[src/rtl/serial_cmp_ctrl.sv]
// Bit-serial unsigned magnitude comparator: one 1-bit compare cell walks the
// captured operands MSB first and reports sticky g/l/e plus the deciding bit index.
module serial_cmp_ctrl #(
    parameter int WIDTH      = 8,
    parameter int EARLY_EXIT = 1,
    localparam int IDX_W     = (WIDTH > 1) ? $clog2(WIDTH) : 1
) (
    input  logic             clk,
    input  logic             rst_n,
    input  logic             start,
    input  logic [WIDTH-1:0] a,
    input  logic [WIDTH-1:0] b,
    output logic             busy,
    output logic             done,
    output logic             g,
    output logic             l,
    output logic             e,
    output logic [IDX_W-1:0] diff_idx
);

    typedef enum logic [1:0] {S_IDLE, S_RUN, S_DONE} state_t;

    state_t           state_q;
    logic [WIDTH-1:0] sa_q, sb_q, sa_d, sb_d;
    logic [IDX_W-1:0] cnt_q, cnt_d, idx_q;
    logic             busy_q, done_q, g_q, l_q, e_q;
    logic             cell_g, cell_l, decided, take;

    always_comb begin
        cell_g  = sa_q[WIDTH-1] & ~sb_q[WIDTH-1];
        cell_l  = ~sa_q[WIDTH-1] & sb_q[WIDTH-1];
        decided = g_q | l_q;
        // Only the first differing bit may latch a decision.
        take    = ~decided & (cell_g | cell_l);
        sa_d    = sa_q << 1;
        sb_d    = sb_q << 1;
        cnt_d   = cnt_q - IDX_W'(1);
    end

    always_ff @(posedge clk) begin
        if (!rst_n) begin
            state_q <= S_IDLE;
            sa_q    <= '0;
            sb_q    <= '0;
            cnt_q   <= '0;
            idx_q   <= '0;
            busy_q  <= 1'b0;
            done_q  <= 1'b0;
            g_q     <= 1'b0;
            l_q     <= 1'b0;
            e_q     <= 1'b0;
        end else begin
            done_q <= 1'b0;
            case (state_q)
                S_IDLE: begin
                    if (start) begin
                        sa_q    <= a;
                        sb_q    <= b;
                        cnt_q   <= IDX_W'(WIDTH - 1);
                        idx_q   <= '0;
                        g_q     <= 1'b0;
                        l_q     <= 1'b0;
                        e_q     <= 1'b0;
                        busy_q  <= 1'b1;
                        state_q <= S_RUN;
                    end
                end
                S_RUN: begin
                    if (take) begin
                        g_q   <= cell_g;
                        l_q   <= cell_l;
                        idx_q <= cnt_q;
                    end
                    if (take && (EARLY_EXIT != 0)) begin
                        done_q  <= 1'b1;
                        state_q <= S_DONE;
                    end else if (cnt_q == '0) begin
                        if (!decided && !take) e_q <= 1'b1;
                        done_q  <= 1'b1;
                        state_q <= S_DONE;
                    end else begin
                        sa_q  <= sa_d;
                        sb_q  <= sb_d;
                        cnt_q <= cnt_d;
                    end
                end
                S_DONE: begin
                    busy_q  <= 1'b0;
                    state_q <= S_IDLE;
                end
                default: state_q <= S_IDLE;
            endcase
        end
    end

    assign busy     = busy_q;
    assign done     = done_q;
    assign g        = g_q;
    assign l        = l_q;
    assign e        = e_q;
    assign diff_idx = idx_q;

endmodule

[config.mk]
export PLATFORM = ihp-sg13g2
export DESIGN_NAME = serial_cmp_ctrl
export DESIGN_NICKNAME = d
export VERILOG_FILES = /design/src/rtl/serial_cmp_ctrl.sv
export SDC_FILE = /design/constraint.sdc
export NUM_CORES = 1
export LEC_CHECK = 0
export BUFFER_PORTS_ARGS = -buffer_cell sg13g2_buf_1
export CAP_MARGIN = 30
export CORE_ASPECT_RATIO = 1.2
export CORE_MARGIN = 20
export CORE_UTILIZATION = 45
export CTS_CLUSTER_DIAMETER = 30
export DETAILED_ROUTE_END_ITERATION = 7
export PLACE_DENSITY = 0.75
export SYNTH_ARGS = -nofsm -noshare
export SYNTH_HDL_FRONTEND = slang
export SYNTH_SLANG_ARGS = --single-unit
[constraint.sdc]
create_clock -name clk -period 1 [get_ports clk]
set_input_delay 0.1 -clock clk [delete_from_list [all_inputs] [get_ports clk]]
set_output_delay 0.1 -clock clk [all_outputs]
set_load 0.05 [all_outputs]
==> metrics.cfg, run 1 <==
[run_status]
status=complete, no violations

[global_route]
grt_pass1_vias=1348
antenna_found_initial=0
grt_max_degree=9
grt-ovfl-total=0
gr-usage-metal4_pct=0
grt_first_pass_wirelength_um=8080
metal2_usage_pct=14.9
grtUsagemetal3_pct=7.55
gr-usage-all-layers_pct=5.38
top_usage_layer=Metal2

[yosys]
synth_ff_type=dfrbpq_1
synth_top_cell_by_area=dfrbpq_1
synth_area_leaders=dfrbpq_1, nor3_2, o21ai_1
ys_seq_area_share_pct=48.8
synth_common_cells=dfrbpq_1, nor3_2, o21ai_1
avgSynthCellArea_um2=18.2
synth_seq_cells=29
yosysUniqueCellTypes=25
ys_warn_count=1
syn_area_um2=2910
yosys.area.top_type_share_pct=48.8
synth_cells=160

[clock_network]
clock_sink_count=29
cts_max_path_buffers=2
clock_tree.root_cell=buf_4
cts.hold.buffers_added=0
cts_tree=built
clk_latency_ns=0.22
htreeDepth=3
clk_pin_slew_ns=0.04
cts_buffers=9

[routing]
drcViolationCount=0
vias_per_cell=5.29
wl_per_cell_um=20.3
ant_nets=0
vias=1327
dr.pass1.iters=4
drt_iter0_markers=71
drt-total-wl_um=5090

[finish]
nFillCells=331
syn_to_final_growth_pct=27.9
fin_nets=265
final_layout_size_suffix_gt1_share_pct=28.3
antennaDiodeCount=0
fin_util_pct=61.4

[floorplanning]
die_h_um=128
num_rows=22
initial_core_util_pct=48.0
chipWidth_um=113
taps=0
coreArea_um2=6070
ios=27
dieArea_um2=14500

[timing]
min_period_ns=0.977
clock_skew_ns=0.00755
worst-slew-pin-transition_ns=0.223
finalCritPeriodShare_pct=97.7
slew_headroom_pct=91.1
fin_tns_setup_ns=0
hold_viol_final=0
finalSetupViolCount=0
drv_fanout=0
fmax_ghz=1.02
grt_setup_unrepaired=yes
drv_slew=0

[min_path]
min_path_type=input pin to register
hold_path_depth=3
min_to=sa_q[0]
min_from=a[0]

[critical_path]
critPathMaxFanout=8
endpoint_kind=register
critical_path_arrival_ns=1.08
ff2ff_setup_slack_ns=0.02
cp.required_ns=1.10
ff2ff_path_depth=6
r2r_end=sb_q[6]
crit_type=register to register
timing.rr.start=sb_q[7]
critPathLaunchType=register

[placed_design]
place.port_buffers=26
gp_congestion=0.481
hpwlAfterDp_um=4050

[flow_run]
max_cap_viol_count=0

[pwr]
pwr_density_cell_nw_per_um2=820
leakage_uw=0.166
irDropWorstVdd_mv=7.22

## worst max-delay path, stage by stage (launching register included)
cell and delay [ns]:
dfrbpq_1 0.19, xor2_1 0.11, a221oi_1 0.15, buf_4 0.17, buf_8 0.09, nor2b_2 0.11, nor3_2 0.04
## cells by family after synthesis
group	share of synthesized area, %
flip-flops	48.8
multiplexers	0.623
other	0.249
buffers and inverters	6.73
XOR/XNOR	0.498
AO/OA/AOI/OAI	10.4
AND/OR/NAND/NOR	32.7
## sequential cells by signal (all words and copies together) (netlist names)
| name | flops |
|---|---|
| e | 1 |
| busy | 1 |
| sa_q | 8 |
| cnt_q | 3 |
| diff_idx | 3 |
| done | 1 |
| l | 1 |
| state_q | 2 |
| sb_q | 8 |
| g | 1 |
## worst max-delay path by stage
stage	cells after the start	end	slack (ns)	startpoint
2_1_floorplan	6	sb_q[5]	0.02	l
3_3_place_gp	6	sb_q[7]	0.02	sb_q[7]
3_5_place_dp	6	sb_q[7]	0.002	sb_q[7]
4_1_cts	5	diff_idx[1]	0.006	sb_q[7]
5_1_grt	6	sa_q[5]	-0.07	sb_q[7]
6_report	6	sb_q[6]	0.02	sb_q[7]
## what timing repair did
| action | in CTS | in global routing |
|---|---|---|
| pin swaps | 0 | 3 |
| resized for setup | 1 | 6 |
| setup buffers | 1 | 2 |
| gates cloned | 0 | 0 |
| hold endpoints to repair | 0 | 0 |
| setup endpoints to repair | 6 | 26 |
## power breakdown
group | internal [uW] | total, uW | switching, uW
registers | 1730 | 1790 | 57.3
clock network | 382 | 673 | 291
logic | 281 | 587 | 306
total | 2400 | 3050 | 655
## metrics by stage
step	worst slack (ns)	instances	hold slack [ns]	total power [uW]	area, um^2
global placement	0.0184	232	0.262	2360	3500
global route	-0.0705	251	0.0383	3190	3720
floorplan	0.0163	188	0.199	2220	3120
detailed placement	0.00205	232	0.266	2380	3500
finish	0.0227	251	0.0446	3050	3720
CTS	0.00571	249	0.0355	3060	3690
## cells in the final DEF, fill, tap and decap left out, types with 2 or more instances in the layout
cell type,n
nand2b_1,2
nand2_1,3
inv_1,11
tiehi,29
nand3_1,7
dfrbpq_1,27
buf_1,49
nor2b_1,2
nor2b_2,13
nor3_2,29
buf_2,5
o21ai_1,24
buf_8,7
a221oi_1,4
nor2_1,6
dfrbpq_2,2
nor3_1,5
nand4_1,4
a21oi_1,3
buf_4,11
## area by class of cell
type,instances,area (um^2),share of cell area [%]
inverter,8,43.5,1.17
sequential,29,1420,38.3
clock buffer,13,160,4.29
tie,29,210,5.65
multi-input combinational,110,1300,35.0
timing repair buffer,59,566,15.2
clock inverter,3,16.3,0.439
## layer usage
metal	share of wire [%]	vias to the layer above	wire [um]
Metal1	-	735	-
Metal2	58	560	2950
Metal3	38	32	1950
Metal4	3.6	0	183
Metal5	0	-	0
Power figures use the tool's default switching activity.
==> run 2, diff against run 1 <==
--- a/config.mk
+++ b/config.mk
@@ -14,2 +14,3 @@
 export DETAILED_ROUTE_END_ITERATION = 7
+export HOLD_SLACK_MARGIN = 0.02
 export PLACE_DENSITY = 0.75
==> constraint.sdc (replaced) <==
create_clock -name clk -period 1 [get_ports clk]
set_input_delay 0 -clock clk [delete_from_list [all_inputs] [get_ports clk]]
set_output_delay 0 -clock clk [all_outputs]
set_load 0.05 [all_outputs]
==> metrics.cfg, run 2 (same netlist as run 1, synthesis figures left out) <==
[run_status]
status=complete, no violations

[routing]
drt_iter0_markers=65
ant_nets=0
vias=1370
drt-total-wl_um=5210
wl_per_cell_um=19.9
drcViolationCount=0
dr.pass1.iters=4
vias_per_cell=5.23

[floorplanning]
dieArea_um2=14500
num_rows=22
ios=27
die_h_um=128
taps=0
chipWidth_um=113
initial_core_util_pct=48.0
coreArea_um2=6070

[pwr]
leakage_uw=0.158
irDropWorstVdd_mv=8.06
pwr_density_cell_nw_per_um2=793
fin_total_pwr_uw=3080

[global_route]
grtUsagemetal3_pct=7.45
metal2_usage_pct=15.2
grt-ovfl-total=0
grt_first_pass_wirelength_um=8160
top_usage_layer=Metal2
gr-usage-all-layers_pct=5.43
antenna_found_initial=0
grt_max_degree=9
gr-usage-metal4_pct=0.101
grt_pass1_vias=1343

[placed_design]
pre_cts_slack_ns=0.00586
post-place-cells=232
place.port_buffers=26
gp_congestion=0.484
hpwlAfterDp_um=3910

[timing]
worst-slew-pin-transition_ns=0.224
drv_fanout=0
fmax_ghz=1.03
setup_slack_ns=0.0272
hold_viol_final=0
finalSetupViolCount=0
grt_setup_unrepaired=yes
drv_slew=0
finalCritPeriodShare_pct=97.3
hold_ws_ns=0.0365
min_period_ns=0.973
slew_headroom_pct=91.0
clock_skew_ns=0.00547

[min_path]
min_path_type=input pin to register
hold_path_depth=3

[clock_network]
clk_latency_ns=0.22
clock_sink_count=29
post_cts.repair.setup_buffers=0
cts_max_path_buffers=2
clock_tree.root_cell=buf_4
cts_buffers=9
htreeDepth=3
cts_tree=built
clk_pin_slew_ns=0.04

[critical_path]
crit_buf_inv=2
critPathMaxFanout=8
crit_type=register to register
cp.required_ns=1.11
cpMaxStageDelayCell=dfrbpq_2
cp_slowest_stage_delay_ns=0.19
cp_top_family=buffers and inverters
critPathLaunchType=register
endpoint_kind=register
cp.depth=6
worstPathCellList=xor2_1 -> a221oi_1 -> buf_4 -> buf_8 -> nor2b_2 -> nor3_2
ff2ff_path_depth=6
critical_path_arrival_ns=1.08

[finish]
syn_to_final_growth_pct=33.3
layout_commonest_cell=buf_1
nFillCells=327
antennaDiodeCount=0
final_layout_size_suffix_gt1_share_pct=26.7
largestRegisters=sa_q: 8 flops, sb_q: 8 flops
fin_nets=276
final_cell_mix=buf_1, nor3_2, tiehi, dfrbpq_1, o21ai_1
fin_util_pct=64.0
fin_cells=262
final-seq-area_um2=1430
multi_input_area_um2=1300

[flow_run]
max_cap_viol_count=0

-- run 2: report_power, final --
| group | internal [uW] | total, uW | switching (uW) |
|---|---|---|---|
| Clock | 382 | 675 | 293 |
| Sequential | 1740 | 1790 | 57.5 |
| Combinational | 297 | 609 | 312 |
| Total | 2420 | 3080 | 662 |
-- run 2: tightest hold or removal path, cell delays in order --
cell and delay [ns]:
buf_1 0.05, o21ai_1 0.12, nor3_2 0.05
-- run 2: layout make-up --
class,count,area share (%)
inverter,8,1.12
clock buffer,13,4.11
tie,29,5.42
sequential,29,36.8
timing repair buffer,70,18.7
multi-input combinational,110,33.5
clock inverter,3,0.421
-- run 2: stage by stage --
step	TNS (ns)	instance area, um^2
final	0	3880
after global routing	-0.768	3880
after detailed placement	0	3450
after CTS	0	3850
after global placement	0	3450
after floorplan	0	3120
-- run 2: routing by layer --
| metal | up-vias | share of wire [%] | wire [um] |
|---|---|---|---|
| Metal1 | 754 | - | - |
| Metal2 | 596 | 59 | 3080 |
| Metal3 | 20 | 39 | 2040 |
| Metal4 | 0 | 1.9 | 98 |
| Metal5 | - | 0 | 0 |
-- run 2: worst paths after layout --
path              startpoint      end  slack (ns)
setup / recovery     sb_q[7]  sb_q[4]        0.03
hold / removal          a[6]  sa_q[6]        0.04
setup reg to reg     sb_q[7]  sb_q[4]        0.03
hold reg to reg            e        e        0.29
-- run 2: repair_timing --
| action | CTS | global route |
|---|---|---|
| resized for setup | 1 | 7 |
| cloned | 0 | 0 |
| hold buffers | 13 | 1 |
| hold endpoints to repair | 13 | 1 |
| setup endpoints to repair | 1 | 26 |
==> run 3, diff against run 2 <==
BUFFER_PORTS_ARGS = not set   (was -buffer_cell sg13g2_buf_1)
DONT_BUFFER_PORTS = 1   (was not set)
GPL_TIMING_DRIVEN = 0   (was not set)
PLACE_DENSITY = 0.6   (was 0.75)
==> metrics.cfg, run 3 (same netlist as run 1, synthesis figures left out) <==
[critical_path]
cp.required_ns=1.09
cpMaxStageDelayCell=dfrbpq_2
timing.rr.start=sb_q[7]
worstPathCellList=xor2_1 -> a221oi_1 -> buf_4 -> buf_8 -> buf_16 -> nor3_2 -> nor3_2
critPathMaxFanout=8
ff2ff_setup_slack_ns=-0.07
crit_top_cell=nor3_2
cp_slowest_stage_delay_ns=0.21
endpoint_kind=register
crit_type=register to register
crit_buf_inv=3
cp_top_family=buffers and inverters
r2r_end=sb_q[6]
ff2ff_path_depth=7
critPathLaunchType=register
critical_path_arrival_ns=1.16

[min_path]
hold_path_depth=4
min_path_type=input pin to register
min_from=rst_n
min_to=diff_idx[2]

[routing]
drcViolationCount=0
vias=1381
wl_metal2_um=3540
metal3_length_um=2170
drt-total-wl_um=5830
vias_per_cell=5.55
wl_metal4_um=118
highest_layer=Metal4
dr.pass1.iters=4
drt_iter0_markers=72
ant_nets=0
wl_per_cell_um=23.4

[timing]
drv_fanout=0
grt_setup_unrepaired=yes
worst-slew-pin-transition_ns=0.242
slew_headroom_pct=90.4
setup_slack_ns=-0.0729
min_period_ns=1.07
hold_ws_ns=0.146
finalCritPeriodShare_pct=107
hold_viol_final=0
clock_skew_ns=0.00606
fmax_ghz=0.932
drv_slew=0
finalSetupViolCount=20

[flow_run]
max_cap_viol_count=0

[floorplanning]
dieArea_um2=14500
num_rows=22
chipWidth_um=113
taps=0
initial_core_util_pct=48.0
ios=27
coreArea_um2=6070
die_h_um=128

[placed_design]
gp_congestion=0.486
post-place-cells=198
place.port_buffers=0
hpwlAfterDp_um=4070

[finish]
largestRegisters=sa_q: 8 flops, sb_q: 8 flops
fin_util_pct=67.0
final_cell_mix=nor3_2, tiehi, o21ai_1, buf_1, dfrbpq_1
fin_nets=263
syn_to_final_growth_pct=39.5
antennaDiodeCount=0
fin_cells=249
final_layout_size_suffix_gt1_share_pct=31.7

[clock_network]
cts_buffers=9
cts_max_path_buffers=2
clock_tree.root_cell=buf_4
clk_pin_slew_ns=0.04
htreeDepth=3
clock_sink_count=29
cts_tree=built
clk_latency_ns=0.22

[global_route]
grt_max_degree=9
grt_first_pass_wirelength_um=9140
gr-usage-all-layers_pct=5.87
grt-ovfl-total=0
grt_pass1_vias=1397
antenna_found_initial=0

[pwr]
leakage_uw=0.157
pwr_density_cell_nw_per_um2=794
irDropWorstVdd_mv=5.50

[run_status]
violations=setup timing
status=finished with violations

-- run 3: cell count changes in the layout (fill, tap and decap cells not counted) --
cell / previous run / this run
buf_1: 48 / 23
buf_16: 0 / 5
and3_2: 1 / 0
dlygate4sd3_1: 14 / 19
dfrbpq_1: 25 / 23
nor2_2: 0 / 2
nand2b_2: 1 / 0
nand2b_1: 2 / 3
nor2_1: 7 / 5
and3_1: 0 / 1
buf_8: 4 / 6
dfrbpq_2: 4 / 6
-- run 3: through the flow --
step	TNS [ns]	setup slack (ns)	power (uW)	area (um^2)
final	-0.745	-0.0729	3230	4060
after global routing	-1.70	-0.108	3360	4060
after CTS	-1.02	-0.0683	3170	3930
after detailed placement	-7.23	-0.453	2320	3190
after global placement	-1.76	-0.124	2290	3120
after floorplan	0	0.0163	2220	3120
-- run 3: final cells by class --
class	count	area, um^2
Inverter	8	43.5
Tie cell	29	210
Timing Repair Buffer	45	711
Multi-Input combinational cell	110	1300
Clock buffer	13	160
Buffer	12	189
Fill cell	301	2000
Clock inverter	3	16.3
Sequential cell	29	1430
-- run 3: per-layer routing --
metal   vias up  global-route usage [%]
Metal5        -                       0
Metal4        0                       0
Metal3       23                    7.63
Metal2      622                    17.1
Metal1      736                       -
-- run 3: power by group --
part / total [uW] / internal, uW / switching (uW)
Combinational: 691 / 393 / 297
Sequential: 1840 / 1740 / 102
Clock: 694 / 382 / 312
-- run 3: worst min-delay path, cell delays in order --
cell and delay, ns:
buf_1 0.06, buf_1 0.15, nand4_1 0.08, o21ai_1 0.04
-- run 3: worst max-delay path by stage --
stage	start	slack [ns]	cells after the start	endpoint
floorplan	l	0.02	6	sb_q[5]
global placement	state_q[0]	-0.12	6	diff_idx[1]
detailed placement	state_q[0]	-0.45	8	sb_q[2]
CTS	g	-0.07	7	sb_q[7]
global route	g	-0.11	7	sb_q[6]
finish	sb_q[7]	-0.07	7	sb_q[6]
-- run 3: timing repair --
item	CTS	global route
setup endpoints to repair	25	25
setup buffers	11	5
hold endpoints to repair	20	1
resized for setup	31	8
gates cloned	0	0
hold buffers	18	1
pin swaps	15	16
